This run uses the IHP SG13G2 PDK with a modified .lib file. The gates' delay, capacitance and power values were changed, so the results differ from those of the original IHP SG13G2. The other PDK files (.lef, .gds, wire RC) are unchanged.

[src/rtl/fetch_unit.sv]
// Instruction-fetch stage: owns the PC, captures words from the combinational imem into the IF/ID slot.
// Optional macro FETCH_PERF_COUNT_EN enables the saturating accepted-instruction counter on fetch_count.
module fetch_unit #(
    parameter logic [15:0] RESET_PC = 16'h0000,
    parameter logic [15:0] PC_STEP  = 16'd2
) (
    input  logic        clk,
    input  logic        rst,
    output logic [15:0] imem_pc,
    input  logic [15:0] imem_instr,
    output logic [15:0] id_instr,
    output logic [15:0] id_pc,
    output logic        id_valid,
    input  logic        id_ready,
    input  logic        redirect,
    input  logic [15:0] redirect_pc,
    input  logic        halt,
    output logic        halted,
    output logic [15:0] fetch_count
);

    typedef enum logic {
        RUN,
        HALT
    } state_t;

    localparam logic [15:0] RESET_PC_ALIGNED = {RESET_PC[15:1], 1'b0};

    state_t      state;
    logic [15:0] pc;
    logic        free;
    logic        handshake;

    assign imem_pc   = pc;
    assign free      = !id_valid || id_ready;
    assign handshake = id_valid && id_ready;

    // Redirect outranks everything and flushes the slot even if decode is taking it this cycle.
    always_ff @(posedge clk or posedge rst) begin
        if (rst) begin
            state    <= RUN;
            pc       <= RESET_PC_ALIGNED;
            id_instr <= 16'h0000;
            id_pc    <= 16'h0000;
            id_valid <= 1'b0;
            halted   <= 1'b0;
        end else if (redirect) begin
            pc       <= {redirect_pc[15:1], 1'b0};
            id_valid <= 1'b0;
            state    <= RUN;
            halted   <= 1'b0;
        end else begin
            case (state)
                RUN: begin
                    if (free) begin
                        id_instr <= imem_instr;
                        id_pc    <= pc;
                        id_valid <= 1'b1;
                        pc       <= pc + PC_STEP;
                    end
                    if (halt) begin
                        state  <= HALT;
                        halted <= 1'b1;
                    end
                end
                HALT: begin
                    if (handshake) begin
                        id_valid <= 1'b0;
                    end
                end
                default: begin
                    state <= RUN;
                end
            endcase
        end
    end

`ifdef FETCH_PERF_COUNT_EN
    logic [15:0] count_q;

    // Counts every completed handshake, including one coinciding with a redirect flush.
    always_ff @(posedge clk or posedge rst) begin
        if (rst) begin
            count_q <= 16'h0000;
        end else if (handshake && (count_q != 16'hFFFF)) begin
            count_q <= count_q + 16'd1;
        end
    end

    assign fetch_count = count_q;
`else
    assign fetch_count = 16'h0000;
`endif

endmodule

[config.mk]
export PLATFORM = ihp-sg13g2
export DESIGN_NAME = fetch_unit
export DESIGN_NICKNAME = d
export VERILOG_FILES = /design/src/rtl/fetch_unit.sv
export SDC_FILE = /design/constraint.sdc
export NUM_CORES = 1
export LEC_CHECK = 0
export ABC_AREA = 1
export ABC_CLOCK_PERIOD_IN_PS = 2000
export BUFFER_PORTS_ARGS = -buffer_cell sg13g2_buf_4
export CORE_MARGIN = 20
export CORE_UTILIZATION = 49
export CTS_CLUSTER_SIZE = 7
export DETAILED_ROUTE_END_ITERATION = 8
export LIB_FILES = /design/modified/sg13g2_stdcell_typ_1p20V_25C.lib
export MAX_ROUTING_LAYER = Metal4
export PLACE_DENSITY = 0.81
export SETUP_SLACK_MARGIN = 0.5
export SLEW_MARGIN = 25
export SYNTH_ARGS = -nofsm -noshare
export SYNTH_HDL_FRONTEND = slang
export SYNTH_SLANG_ARGS = --single-unit
export TNS_END_PERCENT = 50
[constraint.sdc]
create_clock -name clk -period 2 [get_ports clk]
set_input_delay 0.4 -clock clk [delete_from_list [all_inputs] [get_ports clk]]
set_output_delay 0.4 -clock clk [all_outputs]
set_load 0.05 [all_outputs]
[ihp-sg13g2_excerpts/config.mk]
# Some lines of ihp-sg13g2/config.mk
# A value set with ?= is a default, which the design's own settings replace.
export DONT_USE_CELLS += \
sg13g2_lgcp_1 \
sg13g2_sighold \
sg13g2_slgcp_1 \
sg13g2_dfrbp_2
export MIN_ROUTING_LAYER    ?= Metal2
export MAX_ROUTING_LAYER    ?= Metal5
[ihp-sg13g2_excerpts/tech.lef]
# Some lines of ihp-sg13g2/lef/sg13g2_tech.lef
LAYER Metal2
  TYPE ROUTING ;
  DIRECTION VERTICAL ;
  PITCH 0.48 ;
  WIDTH 0.20 ;
END Metal2
LAYER Metal3
  TYPE ROUTING ;
  DIRECTION HORIZONTAL ;
  PITCH 0.42 ;
  WIDTH 0.20 ;
END Metal3
LAYER Metal4
  TYPE ROUTING ;
  DIRECTION VERTICAL ;
  PITCH 0.48 ;
  WIDTH 0.20 ;
END Metal4
LAYER Metal5
  TYPE ROUTING ;
  DIRECTION HORIZONTAL ;
  PITCH 0.42 ;
  WIDTH 0.20 ;
END Metal5
# Some lines of ihp-sg13g2/lef/sg13g2_stdcell.lef
SITE CoreSite
  CLASS CORE ;
  SIZE 0.48 BY 3.78 ;
END CoreSite
[ihp-sg13g2_excerpts/setRC.tcl]
# Some lines of ihp-sg13g2/setRC.tcl
# kohm/um and pF/um, for estimates until the routed wires are extracted.
set_layer_rc -layer Metal2 -resistance 2.53519E-03 -capacitance 1.69121E-04
set_layer_rc -layer Metal3 -resistance 1.54329E-03 -capacitance 1.82832E-04
set_layer_rc -layer Metal4 -resistance 6.31424E-04 -capacitance 1.66454E-04
set_layer_rc -layer Metal5 -resistance 6.84051E-04 -capacitance 8.57431E-05
set_wire_rc -signal -resistance 2.07259E-03 -capacitance 1.73072E-04
set_wire_rc -clock -resistance 2.48603E-03 -capacitance 1.44812E-04
[ihp-sg13g2_excerpts/modified/cells.lib]
/* modified .lib (not the original values) */
/* Excerpt of the modified library that the flow read. It holds, for a selection of cell families,
   the type with the most instances after synthesis of run 1. Some cells of the worst setup path
   after synthesis of run 1 are included. Some of that path's arcs have their delay table, with only
   the index points near the path's slews and loads. Further tables are examples, with their first
   few index points only. Everything else is left out. */
/* /design/modified/sg13g2_stdcell_typ_1p20V_25C.lib (modified) */
library (sg13g2_stdcell_typ_1p20V_25C) {
  delay_model : table_lookup;
  capacitive_load_unit (1,pf);
  leakage_power_unit : "1pW";
  time_unit : "1ns";
  voltage_unit : "1V";
  nom_voltage : 1.2;
  power_lut_template (POWER_7x7ds1) {
    variable_1 : input_transition_time;
    variable_2 : total_output_net_capacitance;
  }
  lu_table_template (TIMING_DELAY_7x7ds1) {
    variable_1 : input_net_transition;
    variable_2 : total_output_net_capacitance;
  }
  power_lut_template (passive_POWER_7x1ds1) {
    variable_1 : input_transition_time;
  }
  cell (sg13g2_a21oi_1) {
    area : 9.072;
    cell_leakage_power : 73.2653;
    pin (Y) {
      direction : "output";
      function : "!((A1*A2)+B1)";
      max_capacitance : 0.3;
      timing () {
        related_pin : "A1";
        timing_sense : negative_unate;
        timing_type : combinational;
        cell_rise (TIMING_DELAY_7x7ds1) {
          index_1 ("0.0186, 0.0966, 0.174");
          index_2 ("0.001, 0.0234, 0.039");
          values ( \
            "0.082562, 0.314517, 0.472975", \
            "0.12786, 0.371645, 0.530849", \
            "0.152656, 0.419676, 0.580906" \
          );
        }
      }
    }
    pin (A1) {
      direction : "input";
      capacitance : 0.00271253;
    }
    pin (A2) {
      direction : "input";
      capacitance : 0.00274454;
    }
    pin (B1) {
      direction : "input";
      capacitance : 0.00259046;
    }
  }
  cell (sg13g2_buf_1) {
    area : 7.2576;
    cell_leakage_power : 82.7377;
    pin (X) {
      direction : "output";
      function : "A";
      max_capacitance : 0.3;
      timing () {
        related_pin : "A";
        timing_sense : positive_unate;
        timing_type : combinational;
        cell_rise (TIMING_DELAY_7x7ds1) {
          index_1 ("0.0186, 0.0966, 0.174");
          index_2 ("0.001, 0.0234");
          values ( \
            "0.0636172, 0.147603", \
            "0.106207, 0.191012", \
            "0.132849, 0.218597" \
          );
        }
      }
    }
    pin (A) {
      direction : "input";
      capacitance : 0.00203705;
    }
  }
  cell (sg13g2_dfrbpq_1) {
    area : 48.9888;
    cell_leakage_power : 239.943;
    pin (Q) {
      direction : "output";
      function : "IQ";
      max_capacitance : 0.3;
      timing () {
        related_pin : "CLK";
        timing_sense : non_unate;
        timing_type : rising_edge;
        cell_rise (TIMING_DELAY_7x7ds1) {
          index_1 ("0.0186, 0.0966");
          index_2 ("0.0234, 0.039, 0.0648");
          values ( \
            "0.241496, 0.28871, 0.367049", \
            "0.283075, 0.330416, 0.408364" \
          );
        }
      }
    }
    pin (CLK) {
      direction : "input";
      capacitance : 0.00268659;
      internal_power () {
        rise_power (passive_POWER_7x1ds1) {
          index_1 ("0.0186, 0.0966, 0.174");
          values ( \
            "0.0157969, 0.0152445, 0.0152823" \
          );
        }
      }
    }
    pin (D) {
      direction : "input";
      capacitance : 0.00137703;
    }
    pin (RESET_B) {
      direction : "input";
      capacitance : 0.00493406;
    }
    ff (IQ,IQN) {
      clear : "RESET_B'";
      clocked_on : "CLK";
      next_state : "D";
    }
  }
  cell (sg13g2_inv_1) {
    area : 5.4432;
    cell_leakage_power : 35.2818;
    pin (Y) {
      direction : "output";
      function : "!(A)";
      max_capacitance : 0.3;
      timing () {
        related_pin : "A";
        timing_sense : negative_unate;
        timing_type : combinational;
        cell_fall (TIMING_DELAY_7x7ds1) {
          index_1 ("0.0186, 0.0966");
          index_2 ("0.001, 0.0234");
          values ( \
            "0.0250536, 0.0909067", \
            "0.0500021, 0.148491" \
          );
        }
      }
    }
    pin (A) {
      direction : "input";
      capacitance : 0.00255203;
    }
  }
  cell (sg13g2_mux2_1) {
    area : 18.144;
    cell_leakage_power : 110.853;
    pin (X) {
      direction : "output";
      function : "(!S*A0)+(S*A1)";
      max_capacitance : 0.3;
      timing () {
        related_pin : "A0";
        timing_sense : positive_unate;
        timing_type : combinational;
        cell_rise (TIMING_DELAY_7x7ds1) {
          index_1 ("0.0186, 0.0966");
          index_2 ("0.001, 0.0234");
          values ( \
            "0.0909821, 0.172309", \
            "0.13188, 0.213591" \
          );
        }
      }
      internal_power () {
        related_pin : "S";
        rise_power (POWER_7x7ds1) {
          index_1 ("0.0186, 0.0966");
          index_2 ("0.001, 0.0234");
          values ( \
            "0.0122536, 0.0127674", \
            "0.0121303, 0.0126181" \
          );
        }
      }
    }
    pin (A0) {
      direction : "input";
      capacitance : 0.00236347;
    }
    pin (A1) {
      direction : "input";
      capacitance : 0.00245192;
    }
    pin (S) {
      direction : "input";
      capacitance : 0.00429276;
    }
  }
  cell (sg13g2_nand2_2) {
    area : 10.8864;
    cell_leakage_power : 102.781;
    pin (Y) {
      direction : "output";
      function : "!(A*B)";
      max_capacitance : 0.6;
    }
    pin (A) {
      direction : "input";
      capacitance : 0.00598303;
    }
    pin (B) {
      direction : "input";
      capacitance : 0.00611305;
    }
  }
  cell (sg13g2_nand3_1) {
    area : 9.072;
    pin (Y) {
      direction : "output";
      function : "!(A*B*C)";
      max_capacitance : 0.3;
      timing () {
        related_pin : "A";
        timing_sense : negative_unate;
        timing_type : combinational;
        cell_fall (TIMING_DELAY_7x7ds1) {
          index_1 ("0.0966, 0.174, 0.3294");
          index_2 ("0.001, 0.0234, 0.039");
          values ( \
            "0.102742, 0.32128, 0.459798", \
            "0.126737, 0.373447, 0.514706", \
            "0.160056, 0.460586, 0.615864" \
          );
        }
      }
    }
    pin (A) {
      direction : "input";
      capacitance : 0.00308135;
    }
    pin (B) {
      direction : "input";
      capacitance : 0.00322015;
    }
    pin (C) {
      direction : "input";
      capacitance : 0.00318771;
    }
  }
  cell (sg13g2_nor2_1) {
    area : 7.2576;
    cell_leakage_power : 56.388;
    pin (Y) {
      direction : "output";
      function : "!(A+B)";
      max_capacitance : 0.3;
      timing () {
        related_pin : "B";
        timing_sense : negative_unate;
        timing_type : combinational;
        cell_fall (TIMING_DELAY_7x7ds1) {
          index_1 ("0.0186, 0.0966, 0.174");
          index_2 ("0.001, 0.0234");
          values ( \
            "0.0245713, 0.0825895", \
            "0.0483801, 0.134155", \
            "0.0610888, 0.172656" \
          );
        }
      }
      internal_power () {
        related_pin : "B";
        rise_power (POWER_7x7ds1) {
          index_1 ("0.0186, 0.0966, 0.174");
          index_2 ("0.001, 0.0234, 0.039");
          values ( \
            "0.00225438, 0.00267604, 0.00267857", \
            "0.00217019, 0.00242041, 0.00245625", \
            "0.00232571, 0.00239808, 0.0024173" \
          );
        }
      }
    }
    pin (A) {
      direction : "input";
      capacitance : 0.00240214;
    }
    pin (B) {
      direction : "input";
      capacitance : 0.00230606;
    }
  }
  cell (sg13g2_nor2b_1) {
    area : 9.072;
    pin (Y) {
      direction : "output";
      function : "!(A+!B_N)";
      max_capacitance : 0.3;
      timing () {
        related_pin : "A";
        timing_sense : negative_unate;
        timing_type : combinational;
        cell_rise (TIMING_DELAY_7x7ds1) {
          index_1 ("0.0186, 0.0966");
          index_2 ("0.001, 0.0234, 0.039");
          values ( \
            "0.0395606, 0.188259, 0.289247", \
            "0.0652446, 0.227763, 0.32888" \
          );
        }
      }
    }
    pin (A) {
      direction : "input";
      capacitance : 0.00230955;
    }
    pin (B_N) {
      direction : "input";
      capacitance : 0.00179008;
    }
  }
  cell (sg13g2_nor2b_2) {
    area : 12.7008;
    pin (Y) {
      direction : "output";
      function : "!(A+!B_N)";
      max_capacitance : 0.6;
      timing () {
        related_pin : "A";
        timing_sense : negative_unate;
        timing_type : combinational;
        cell_rise (TIMING_DELAY_7x7ds1) {
          index_1 ("0.0186, 0.0966, 0.174");
          index_2 ("0.001, 0.0468, 0.078");
          values ( \
            "0.0344085, 0.186948, 0.287943", \
            "0.0574619, 0.226512, 0.327664", \
            "0.0691076, 0.264121, 0.366715" \
          );
        }
        cell_fall (TIMING_DELAY_7x7ds1) {
          index_1 ("0.0966, 0.174, 0.3294");
          index_2 ("0.001, 0.0468, 0.078");
          values ( \
            "0.044011, 0.137101, 0.180797", \
            "0.0553519, 0.176014, 0.227078", \
            "0.0692944, 0.234359, 0.299509" \
          );
        }
      }
    }
    pin (A) {
      direction : "input";
      capacitance : 0.0044806;
    }
    pin (B_N) {
      direction : "input";
      capacitance : 0.00211757;
    }
  }
  cell (sg13g2_tielo) {
    area : 7.2576;
    cell_leakage_power : 37.6012;
    pin (L_LO) {
      direction : "output";
      function : "0";
    }
  }
  cell (sg13g2_xnor2_1) {
    area : 14.5152;
    cell_leakage_power : 97.3835;
    pin (Y) {
      direction : "output";
      function : "!(A^B)";
      max_capacitance : 0.3;
      timing () {
        related_pin : "A";
        timing_sense : non_unate;
        timing_type : combinational;
        cell_rise (TIMING_DELAY_7x7ds1) {
          index_1 ("0.0186, 0.0966");
          index_2 ("0.001, 0.0234, 0.039");
          values ( \
            "0.0799623, 0.27403, 0.40623", \
            "0.120449, 0.321317, 0.454052" \
          );
        }
      }
    }
    pin (A) {
      direction : "input";
      capacitance : 0.0059591;
    }
    pin (B) {
      direction : "input";
      capacitance : 0.00539361;
    }
  }
}
(results with the modified .lib)
; Word level (Yosys, flattened, before mapping)
; Index checks and enable logic that the tools add are counted.
[totals]
ff_bits = 51
input_bits = 37
elab_cells = 34
[op_classes]
n_addsub = 1
n_eq_ne = 3
n_mux = 13
bitwise_logic = 2
n_reduce_logical = 9
[op_table]
columns = cell, n
row1 = $mux W16, 3
row2 = $add A16 B2 Y16 const B, 1
row3 = $mux W1, 9
row4 = $reduce_and A2 Y1, 3
row5 = $reduce_bool A2 Y1, 2
row6 = $ne A3 B2 Y1 const B, 1
row7 = $ne A3 B3 Y1 const B, 1
row8 = $reduce_and A3 Y1, 1
row9 = $ne A2 B2 Y1 const B, 1
row10 = $not A1 Y1, 2
row11 = $pmux W1 S2, 1
row12 = $logic_and A1 B1 Y1, 1
row13 = $logic_not A1 Y1, 1
row14 = $logic_or A1 B1 Y1, 1

; Depth between registers and ports, before layout
; Gate-level depths: netlist of run 1.
[logic_depth]
ltp_word = 5
ltp_mapped = 11

; Worst setup path before layout of run 1
; No wires, ideal clock.
[synth_path]
path_kind = flip-flop to flip-flop
start = register pc[2] (netlist: imem_pc[2])
end = register pc[15] (netlist: imem_pc[15])
setup_ns = 0.129
arrival_ns = 1.728
t_required_ns = 1.871
path_slack_ns = 0.143
stages_incl_launch_ff = 12
n_path_buf = 0
cell_sequence = dfrbpq_1 > nand2_2 > nor4_2 > nand3_1 > nor4_2 > nand2_2 > nor4_2 > nor2b_2 > nor2b_2 > nor2_1 > nor2b_1 > inv_1
[synth_between]
elab_chain_len = 4
[synth_rtl]
columns = element, line
row1 = start: declaration, 30  ; logic [15:0] pc;
row2 = start signal: assignment, 48  ; pc <= {redirect_pc[15:1], 1'b0};
row3 = start signal: assignment, 59  ; pc <= pc + PC_STEP;
row4 = $add A16 B2 Y16, 59
row5 = $mux W16, 55  ; if (free) begin
row6 = $mux W16, 53  ; case (state)
row7 = $mux W16, 47  ; end else if (redirect) begin
; No other way between the ends. The select of a mux whose other input is x is not followed.
; A chain may end at the register's enable or synchronous reset.

; Final worst setup path of run 1
[layout_path]
start = register pc[1] (netlist: imem_pc[1])
end = register pc[5] (netlist: imem_pc[5])
; The elaborated chain is that of the path after synthesis.

; The excerpt's cells in the synthesized netlist of run 1
[synth_cell_usage]
columns = cell_type, n, total_area_um2
row1 = dfrbpq_1, 49, 2400.5
row2 = inv_1, 39, 212.3
row3 = nor2_1, 37, 268.5
row4 = buf_1, 27, 196.0
row5 = a21oi_1, 19, 172.4
row6 = mux2_1, 18, 326.6
row7 = nor2b_1, 4, 36.3
row8 = xnor2_1, 2, 29.0
row9 = nor2b_2, 2, 25.4
row10 = nand2_2, 2, 21.8
row11 = nand3_1, 1, 9.1
row12 = tielo, 1, 7.3
row13 = types not in the excerpt (8), 35, 417.2
row14 = total, 236, 4122.2

; Cell delays on the worst setup path before layout of run 1
; No wires, ideal clock.
[synth_launch]
path_kind = flip-flop to flip-flop
launch_clk_at_ns = 0.0000
[synth_path_arcs]
columns = cell_type, pins, edge_in_out, input_slew_ns, load_pF, cell_delay_ns, out_arrival_ns
row1 = dfrbpq_1, CLK to Q, rise to rise, 0.0000, 0.0615, 0.3472, 0.3472
row2 = nand2_2, B to Y, rise to fall, 0.2788, 0.0136, 0.1841, 0.5312
row3 = nor4_2, D to Y, fall to rise, 0.1362, 0.0110, 0.1766, 0.7078
row4 = nand3_1, A to Y, rise to fall, 0.1839, 0.0112, 0.2429, 0.9507
row5 = nor4_2, D to Y, fall to rise, 0.2171, 0.0139, 0.2184, 1.1690
row6 = nand2_2, A to Y, rise to fall, 0.2205, 0.0141, 0.1631, 1.3321
row7 = nor4_2, D to Y, fall to rise, 0.1263, 0.0094, 0.1623, 1.4944
row8 = nor2b_2, A to Y, rise to fall, 0.1680, 0.0044, 0.0632, 1.5576
row9 = nor2b_2, A to Y, fall to rise, 0.0445, 0.0024, 0.0468, 1.6044
row10 = nor2_1, B to Y, rise to fall, 0.0371, 0.0022, 0.0338, 1.6382
row11 = nor2b_1, A to Y, fall to rise, 0.0310, 0.0026, 0.0544, 1.6926
row12 = inv_1, A to Y, rise to fall, 0.0481, 0.0014, 0.0358, 1.7285
[synth_capture]
arrival_ns = 1.7285
t_required_ns = 1.8711
path_slack_ns = 0.1426

(results with the modified .lib)
==> metrics, run 1 <==
sequential area share after synthesis=~58%; gr usage total=10.4%; Synth top area share=roughly three fifths; Ports=about 100; Crit Path Class=reg -> reg; crit-path leading delay family=buffers and inverters; ratio of cells with drive above 1 in the final layout=about a third; Leak Pwr=~110 nW; area of the mapped netlist=a little over 4000 sq um; Slew HR=88.5%; R2R Path Start=imem_pc[1]; CP Launch Point=imem_pc[1]; root buffer cell=buf_4; Crit path largest cell delay=about 0.22 ns; Remaining Overflow, GRT=0; CTS tree=done; Tapcells=0; Avg Inst Size Synth=between 15 and 20 sq um; PD cells=591 nW/um^2; Final Wtd Congestion=between 0.6 and 0.7; crit-path cells=nand2_2 -> buf_1 -> buf_1 -> buf_1 -> buf_1 -> buf_1 -> buf_1 -> buf_1 -> buf_1 -> buf_2 -> buf_8 -> nor3_2 -> nor2_1 -> nor3_2 -> a221oi_1 -> inv_1; Critical Path RT=2.17 ns; number of fill cells=345; CP arrival=roughly 2 ns; # diodes=0; vias in the first global route=a little over 2,000; CTS HTree Levels=3; TritonCTS Buffers=9; initial core utilization=around half; global-route wire length before repair=approximately 14,000 um; worst min-delay path class=in -> reg; leading area contributor after synthesis=dfrbpq_1; worst r2r path cells=16; clk buf depth=2; core area=about 7900 sq um; synth unique cells=20; Syn Inst Count=roughly 240; Period minus WS final=around 1.8 ns; via count=1,953; max-fanout violation count=0; startpoint type of the worst setup path=flip-flop; Max Slew Vio Count=0; Initial DRC Count=66; hold path cells=3; wirelength, routed=approximately 9600 um; Sequential Area=approximately 2400 sq um; Avg WL per Cell=about 26 um; RSZ-0062 raised after global routing=true; slowest cell on the critical path=dfrbpq_2; Worst-path clk slew=around 0.06 ns; initial antenna violation count=0; Die X=roughly 130 um; Crit. path cell count=16; hpwl dp=roughly 7400 um; CP dominant cell by count=buf_1; ranking of synthesized cells by area=dfrbpq_1 58%, mux2_1 7.9%, nor2_1 6.5%, inv_1 5.1%, buf_1 4.8%; Worst-Margin Slew=0.288 ns; Hold Vio Cnt, Final=0; Worst VDD drop=approximately 0.008 V; top-count cell post-synth=dfrbpq_1; CTS Sinks=49; Vias/cell=roughly 5.3; Setup crit end kind=flip-flop; largest net degree at the start of global routing=9; worst path bufs/invs=11; min-delay src=redirect_pc[2]; Post-DRT Antenna Nets=0; Post-Place Worst Slack=roughly 0.10 ns; status=complete, no violations; MaxCap Viol Count=0; area of the multi-input gates=1360 sq um; top_reg_cell synth=dfrbpq_1; worst skew pair latency=slightly above 0.3 ns; DIE AREA=roughly 17,000 sq um; die height=~130 um; Ys Warns=1; row cnt=23; P&R area growth vs syn=42.2%; Port Buffers=83; CP Max Fanout=4; fmax=approximately 0.55 GHz; Yosys reg bits=roughly 50; setup violators final=0; # DRC=0; top cells by count, synth=49 x dfrbpq_1, 39 x inv_1, 37 x nor2_1; drt pass-1 iters=4; Total Nets Final=403; Fin Clk Skew=0.00653 ns; crit share post-route=between 90% and 100%; setup_tns=0 ns; setup ws final=about 0.18 ns
==> final timing paths <==
check	to	slack, ns
min in group asynchronous	id_valid	0.34
worst min register to register	halted	0.36
worst min-delay path	imem_pc[2]	0.30
worst max-delay path	imem_pc[5]	0.18
worst max register to register	imem_pc[5]	0.18
max in group asynchronous	imem_pc[9]	1.05
==> worst reg2reg max path: stages, from the launching register on <==
cell and delay (ns):
dfrbpq_2 0.22, nand2_2 0.08, buf_1 0.09, buf_1 0.08
buf_1 0.08, buf_1 0.08, buf_1 0.08, buf_1 0.08
buf_1 0.08, buf_1 0.08, buf_2 0.10, buf_8 0.10
nor3_2 0.15, nor2_1 0.11, nor3_2 0.09, a221oi_1 0.09
inv_1 0.07
==> area by class of cell <==
type / count / share of cell area (%)
flip-flops and latches: 49 / 41.1
repair buffers: 129 / 26.7
multi-input cells: 119 / 23.2
inverters: 40 / 3.90
clock buffers: 9 / 2.23
tie cells: 18 / 2.23
clock inverters: 7 / 0.650
==> cell families (layout without fill, tap and decap cells) <==
kind of cell / after synthesis / after routing / synth area share, %
flip-flops: 49 / 49 / 58.2
multiplexers: 19 / 19 / 8.41
XOR/XNOR: 2 / 2 / 0.704
buffers and inverters: 67 / 185 / 10.1
AO/OA/AOI/OAI: 32 / 32 / 8.40
other: 1 / 18 / 0.176
AND/OR/NAND/NOR: 66 / 66 / 14.0
==> per-layer routing <==
layer / track usage (%) / vias up / wire (um)
Metal3: 10.8 / 48 / 3790
Metal5: - / - / 0
Metal1: - / 1043 / -
Metal2: 20.1 / 862 / 5570
Metal4: 0 / 0 / 224
==> registers in the layout (all words and copies together) (netlist names) <==
signal,cells
state,1
id_pc,15
halted,1
id_instr,16
imem_pc,15
id_valid,1
==> cells in the final DEF (no fill, tap or decap), drive strengths merged <==
master | synthesis | final
a221oi | 8 | 8
tielo | 1 | 18
nor3 | 15 | 15
a22oi | 3 | 3
xnor2 | 2 | 2
nor2b | 6 | 6
buf | 27 | 138
nor4 | 3 | 3
nand2 | 4 | 4
a21o | 2 | 2
dfrbpq | 49 | 49
nand3 | 1 | 1
nor2 | 37 | 37
mux2 | 19 | 19
inv | 40 | 47
a21oi | 19 | 19
==> timing repair <==
action                     4_1_cts  5_1_grt
resized for setup                4       13
pin swaps                        6        5
setup buffers                   17       10
hold endpoints to repair         0        0
setup endpoints to repair        7       16
hold buffers                     0        0
==> stage by stage <==
step | cell area (sq um) | utilization (%) | total power [W] | hold slack (ns) | cells
finish | 5860 | 73.9 | 0.00346 | 0.305 | 371
global route | 5860 | 73.9 | 0.00357 | 0.286 | 371
CTS | 5720 | 72.1 | 0.00345 | 0.298 | 361
detailed placement | 5410 | 68.2 | 0.00305 | 0.346 | 328
global placement | 5410 | 68.2 | 0.00304 | 0.336 | 328
floorplan | 4260 | - | 0.00273 | 0.364 | 253
==> power breakdown <==
group / internal [W] / switching (W)
Sequential: 0.00216 / 0.0000686
Combinational: 0.000352 / 0.000484
Clock: 0.000192 / 0.000206
Total: 0.00271 / 0.000759
Power figures use the tool's default switching activity.
==> run 2, diff against run 1 <==
--- a/config.mk
+++ b/config.mk
@@ -5,7 +5,6 @@
 export SDC_FILE = /design/constraint.sdc
 export NUM_CORES = 1
 export LEC_CHECK = 0
-export ABC_AREA = 1
 export ABC_CLOCK_PERIOD_IN_PS = 2000
 export BUFFER_PORTS_ARGS = -buffer_cell sg13g2_buf_4
 export CORE_MARGIN = 20
@@ -15,6 +14,7 @@
 export LIB_FILES = /design/modified/sg13g2_stdcell_typ_1p20V_25C.lib
 export MAX_ROUTING_LAYER = Metal4
 export PLACE_DENSITY = 0.81
+export REMOVE_ABC_BUFFERS = 1
 export SETUP_SLACK_MARGIN = 0.5
 export SLEW_MARGIN = 25
 export SYNTH_ARGS = -nofsm -noshare
(results with the modified .lib)
==> run 2 against run 1 <==
Against the previous run: clock skew decreased by 0.0011 ns; non-clock buffer count decreased by 16; combinational power decreased by 4.2%; sequential share of layout area increased by 1.2 points; largest power group unchanged; worst hold slack improved by 0.027 ns; highest routed layer unchanged; via count decreased by 9.2%; power decreased by 0.55%; global-route usage decreased by 0.64 points; worst setup slack improved by 0.39 ns.
==> metrics, run 2 <==
Final Wtd Congestion=0.684 (+4.1%); Worst VDD drop=0.00406 V (-48%); PD cells=605 nW/um^2 (+2.3%); Post-DRT Antenna Nets=0 (unchanged); global-route wire length before repair=13,200 um (-6.4%); Worst-path clk slew=0.06 ns (about the same); ranking of synthesized cells by area=dfrbpq_1 58%, mux2_1 13%, buf_1 4.6%, nand2_1 3.5%, nand3_1 2.4%; Slew HR=87.3% (-1.3 points); commonest non-fill, non-tap cell in the layout=buf_4; Avg Inst Size Synth=19.8 sq um (+13%); crit share post-route=71.7% (-20 points); Port Buffers=83 (unchanged); Crit Path Class=reg -> reg; sequential area share after synthesis=58.0% (-0.28 points); initial core utilization=52.0% (about the same); Syn Inst Count=209 (-11%); Fin Clk Skew=0.00538 ns (-0.00115 ns); Leak Pwr=119 nW (+4.5%); gr usage total=9.73% (-0.64 points); worst path bufs/invs=1 (-10); CTS Sinks=49 (unchanged); CP dominant cell by count=nand3_1; via count=1,774 (-9.2%); DIE AREA=17,400 sq um (+0.34%); core area=7970 sq um (+0.53%); leading area contributor after synthesis=dfrbpq_1; root buffer cell=buf_4; Initial DRC Count=62 (-6.1%); CP Max Fanout=5 (+1); initial antenna violation count=0 (unchanged); setup violators final=0 (unchanged); die height=132 um (+0.17%); Layout Cells excl Fill=329 (-11%); CTS tree=done; vias in the first global route=1,833 (-9.2%); hpwl dp=7230 um (-2.4%); P&R area growth vs syn=37.5%; Yosys reg bits=49 (unchanged); Hold Vio Cnt, Final=0 (unchanged); TritonCTS Buffers=9 (unchanged); max-fanout violation count=0 (unchanged); # diodes=0 (unchanged); Setup crit end kind=flip-flop; Remaining Overflow, GRT=0 (unchanged); CTS HTree Levels=3 (unchanged); top-count cell post-synth=dfrbpq_1; Critical Path RT=2.15 ns (-0.02 ns); Avg WL per Cell=26.9 um (+4.2%); Synth top area share=58.0% (-0.28 points); Die X=132 um (+0.17%); Reg with most FFs=id_instr; number of fill cells=364 (+5.5%); Max Slew Vio Count=0 (unchanged); Worst-Margin Slew=0.319 ns (+0.0315 ns); Final Total Pwr=0.00345 W (-0.55%); max reg flops=16 (unchanged); Tapcells=0 (unchanged); CP arrival=1.59 ns (-0.41 ns); fmax=0.698 GHz (+27%); # DRC=0 (unchanged); Crit path largest cell delay=0.34 ns (+0.12 ns); status=complete, no violations; synth unique cells=25 (+25%); top_reg_cell synth=dfrbpq_1; utilization after layout=71.5% (-2.4 points); Ys Warns=1 (unchanged); largest net degree at the start of global routing=9 (unchanged); Ports=103 (unchanged); drt pass-1 iters=4 (unchanged); top cells by count, synth=49 x dfrbpq_1, 30 x mux2_1, 26 x buf_1; Period minus WS final=1.43 ns (-0.392 ns); row cnt=23 (unchanged); setup_tns=0 ns (unchanged); MaxCap Viol Count=0 (unchanged); startpoint type of the worst setup path=flip-flop; worst min-delay path class=in -> reg; clk buf depth=2 (unchanged); crit-path cells=and4_1 -> and4_2 -> buf_1 -> nand3_1 -> nand3_1; wirelength, routed=8850 um (-7.6%); slowest cell on the critical path=and4_2; Hold Slack=0.332 ns (+0.0266 ns); Total Nets Final=361 (-10%); ratio of cells with drive above 1 in the final layout=34.7% (+0.96 points); crit-path leading delay family=simple AND/OR/NAND/NOR gates; worst skew pair latency=0.29 ns (-0.02 ns); RSZ-0062 raised after global routing=true; area of the mapped netlist=4140 sq um (+0.48%); number of placed cells counting well taps=302 (-7.9%); commonest non-fill, non-tap cells in the layout=92 x buf_4, 44 x dfrbpq_1, 30 x mux2_1, 20 x nand2_1, 20 x buf_1; Vias/cell=5.39 (+2.4%)
[run 2: cell types whose count changed after synthesis, sizes merged, moves of 10 or more]
cell / before / now
nand2: 4 / 20
inv: 40 / 7
o21ai: 0 / 10
mux2: 19 / 34
nor2: 37 / 6
nand3: 1 / 11
a21oi: 19 / 5
[run 2: timing repair]
| item | in CTS | in global routing |
|---|---|---|
| setup endpoints to repair | 15 | 25 |
| cloned | 0 | 0 |
| setup buffers | 5 | 6 |
| resized for setup | 2 | 6 |
| pin swaps | 5 | 7 |
| hold buffers | 0 | 0 |
[run 2: area by class of cell]
type / count / area (sq um) / share of cell area, %
Inverter: 7 / 38.1 / 0.669
Multi-Input combinational cell: 126 / 1510 / 26.5
Clock buffer: 9 / 131 / 2.29
Sequential cell: 49 / 2410 / 42.3
Clock inverter: 7 / 38.1 / 0.669
Timing Repair Buffer: 113 / 1440 / 25.3
Tie cell: 18 / 131 / 2.29
[run 2: logic make-up (layout without fill, tap and decap cells)]
group                  Yosys count  after routing  share of synthesized area, %
AO/OA/AOI/OAI                   19             19                          4.42
XOR/XNOR                         7              7                          2.45
buffers and inverters           33            136                          5.48
flip-flops                      49             49                          58.0
multiplexers                    34             34                          15.1
other                            1             18                         0.175
AND/OR/NAND/NOR                 66             66                          14.5
[run 2: metal layers]
layer	wire length, um	GRT usage (%)	vias up
Metal1	-	-	956
Metal2	4440	17.0	788
Metal3	4230	11.6	30
Metal4	187	0	0
Metal5	0	-	-
[run 2: tightest hold or removal path: stages]
cell and delay [ns]:
buf_4 0.07, nand2_1 0.05, o21ai_1 0.06
[run 2: path summary, 6_finish.rpt]
| kind | from | to | slack (ns) | depth (start not counted) |
|---|---|---|---|---|
| worst max-delay path | imem_pc[4] | imem_pc[15] | 0.57 | 5 |
| worst min-delay path | redirect_pc[2] | imem_pc[2] | 0.33 | 3 |
| worst max register to register | imem_pc[4] | imem_pc[15] | 0.57 | 5 |
| worst min register to register | id_instr[15] | id_instr[15] | 0.36 | 1 |
| max in group asynchronous | rst | id_pc[11] | 0.95 | 4 |
| min in group asynchronous | rst | id_instr[10] | 0.47 | 2 |
[run 2: where the power goes]
group          switching, W  total (W)  internal, W
Combinational      0.000445   0.000801     0.000356
Sequential        0.0000767    0.00224      0.00217
Clock              0.000207   0.000400     0.000192
Total              0.000729    0.00345      0.00272
[run 2: metrics by stage]
| stage | setup WS [ns] | instance area (sq um) |
|---|---|---|
| 6_report | 0.567 | 5700 |
| 3_5_place_dp | 0.262 | 5430 |
| 4_1_cts | 0.482 | 5640 |
| 3_3_place_gp | 0.319 | 5430 |
| 5_1_grt | 0.451 | 5700 |
| 2_1_floorplan | -0.497 | 4080 |
==> run 3, diff against run 2 <==
--- a/config.mk
+++ b/config.mk
@@ -5,15 +5,15 @@
 export SDC_FILE = /design/constraint.sdc
 export NUM_CORES = 1
 export LEC_CHECK = 0
-export ABC_CLOCK_PERIOD_IN_PS = 2000
+export ABC_CLOCK_PERIOD_IN_PS = 1300
 export BUFFER_PORTS_ARGS = -buffer_cell sg13g2_buf_4
 export CORE_MARGIN = 20
-export CORE_UTILIZATION = 49
+export CORE_UTILIZATION = 44
 export CTS_CLUSTER_SIZE = 7
 export DETAILED_ROUTE_END_ITERATION = 8
 export LIB_FILES = /design/modified/sg13g2_stdcell_typ_1p20V_25C.lib
 export MAX_ROUTING_LAYER = Metal4
-export PLACE_DENSITY = 0.81
+export PLACE_DENSITY = 0.77
 export REMOVE_ABC_BUFFERS = 1
 export SETUP_SLACK_MARGIN = 0.5
 export SLEW_MARGIN = 25
==> constraint.sdc (replaced) <==
create_clock -name clk -period 1.3 [get_ports clk]
set_input_delay 0.26 -clock clk [delete_from_list [all_inputs] [get_ports clk]]
set_output_delay 0.26 -clock clk [all_outputs]
set_load 0.05 [all_outputs]
(results with the modified .lib)
==> run 3 against run 2 <==
Against the previous run: largest power group unchanged; count of clock-buffer cells in the layout did not move; the run now ends with setup timing unresolved; sequential power rose by 59%; combinational power rose by 130%.
==> metrics, run 3 (synthesis results as in run 2) <==
Port Buffers=83 (unchanged); Crit Path Class=reg -> reg; worst skew pair latency=0.32 ns (+0.03 ns); Metal2 wire length=7060 um (+59%); Reg with most FFs=id_instr; setup_tns=-2.95 ns (-2.95 ns); CP Max Fanout=3 (-2); TritonCTS Buffers=9 (unchanged); utilization after layout=81.8% (+10 points); RSZ-0062 raised after global routing=true; Worst-Margin Slew=0.275 ns (-0.0448 ns); global-route wire length before repair=17,500 um (+33%); Metal3 wire length=5780 um (+37%); Metal4 WL=723 um (+290%); Max Slew Vio Count=0 (unchanged); CTS HTree Levels=3 (unchanged); Period minus WS final=1.69 ns (+0.256 ns); max-fanout violation count=0 (unchanged); CTS tree=done; hpwl dp=7460 um (+3.2%); crit share post-route=130% (+58 points); max reg flops=16 (unchanged); Setup crit end kind=flip-flop; initial core utilization=47.3% (-4.6 points); CTS Sinks=49 (unchanged); Final Wtd Congestion=0.698 (+2.0%); Hold Vio Cnt, Final=0 (unchanged); startpoint type of the worst setup path=flip-flop; Leak Pwr=133 nW (+12%); failing checks=setup timing; via count=2,250 (+27%); Initial DRC Count=162 (+160%); setup violators final=14 (+14); largest net degree at the start of global routing=9 (unchanged); Final Total Pwr=0.00612 W (+78%); status=finished, violations left; worst min-delay path class=in -> reg; commonest non-fill, non-tap cells in the layout=56 x buf_8, 44 x buf_4, 44 x dfrbpq_2, 30 x mux2_1, 21 x buf_1; row cnt=24 (+4.3%); root buffer cell=buf_4; Slew HR=89.0% (+1.8 points); core area=8750 sq um (+9.8%); initial antenna violation count=0 (unchanged); Worst VDD drop=0.0130 V (+220%); clk buf depth=2 (unchanged); Worst-path clk slew=0.07 ns (about the same); PD cells=854 nW/um^2 (+41%); vias in the first global route=2,220 (+21%); commonest non-fill, non-tap cell in the layout=buf_8; Vias/cell=6.28 (+17%); Remaining Overflow, GRT=0 (unchanged); Post-DRT Antenna Nets=0 (unchanged); MaxCap Viol Count=0 (unchanged); Die X=137 um (+3.9%); setup ws final=-0.389 ns (-0.956 ns); Hold Slack=0.149 ns (-0.182 ns); gr usage total=11.9% (+2.2 points); Ports=103 (unchanged); Critical Path RT=1.42 ns (-0.73 ns); drt pass-1 iters=4 (unchanged); wirelength, routed=13,600 um (+53%); Post-Place Worst Slack=-0.0995 ns (-0.361 ns); CP arrival=1.81 ns (+0.22 ns); Avg WL per Cell=37.9 um (+41%); DIE AREA=18,800 sq um (+7.8%); # DRC=0 (unchanged); ratio of cells with drive above 1 in the final layout=53.9% (+19 points); die height=137 um (+3.9%); P&R area growth vs syn=72.9%; Total Nets Final=390 (+8.0%); Tapcells=0 (unchanged); # diodes=0 (unchanged); fmax=0.592 GHz (-15%); Fin Clk Skew=0.0106 ns (+0.00521 ns)
[run 3: cell count changes in the layout (fill, tap and decap cells not counted), moves of 6 or more]
cell / delta
buf_4: -48
dfrbpq_1: -39
buf_2: +6
buf_8: +56
dfrbpq_2: +39
buf_16: +14
[run 3: per-layer routing]
layer	global-route usage [%]	up-vias	part of all wire, %
Metal5	-	-	0
Metal3	13.3	85	43
Metal1	-	1020	-
Metal4	0.343	0	5.3
Metal2	21.7	1145	52
[run 3: critical path: stages (launching register included)]
cell and delay (ns):
dfrbpq_2 0.23, and4_1 0.32, nand4_1 0.23, buf_2 0.19, o21ai_1 0.22, nand4_1 0.30
[run 3: path summary, 6_finish.rpt]
check	from	endpoint	slack, ns	cells past startpoint
min in group asynchronous	rst	imem_pc[5]	0.34	3
hold / removal	redirect	halted	0.15	2
max in group asynchronous	rst	id_pc[14]	0.61	4
setup / recovery	imem_pc[4]	imem_pc[14]	-0.39	5
hold reg to reg	halted	halted	0.36	2
setup reg to reg	imem_pc[4]	imem_pc[14]	-0.39	5
[run 3: where the power goes]
part           internal [W]  switching, W
clock network      0.000297      0.000375
logic               0.00106      0.000821
registers           0.00341      0.000161
total               0.00476       0.00136
[run 3: repair_timing]
action / in CTS / in global routing
pin swaps: 21 / 16
endpoints found under the setup margin: 97 / 96
setup buffers: 12 / 11
hold buffers: 0 / 0
gates resized for setup: 144 / 20
hold endpoints to repair: 0 / 0
[run 3: layout make-up]
type	count	area [sq um]
Timing Repair Buffer	142	2760
Sequential cell	49	2480
Fill cell	252	1590
Multi-Input combinational cell	126	1580
Clock buffer	9	131
Tie cell	18	131
Inverter	7	43.5
Clock inverter	7	38.1
[run 3: per-stage QoR]
step,cell area (sq um),instances
3_3_place_gp,5640,319
2_1_floorplan,4080,200
6_report,7160,358
3_5_place_dp,5640,319
4_1_cts,6890,347
5_1_grt,7160,358
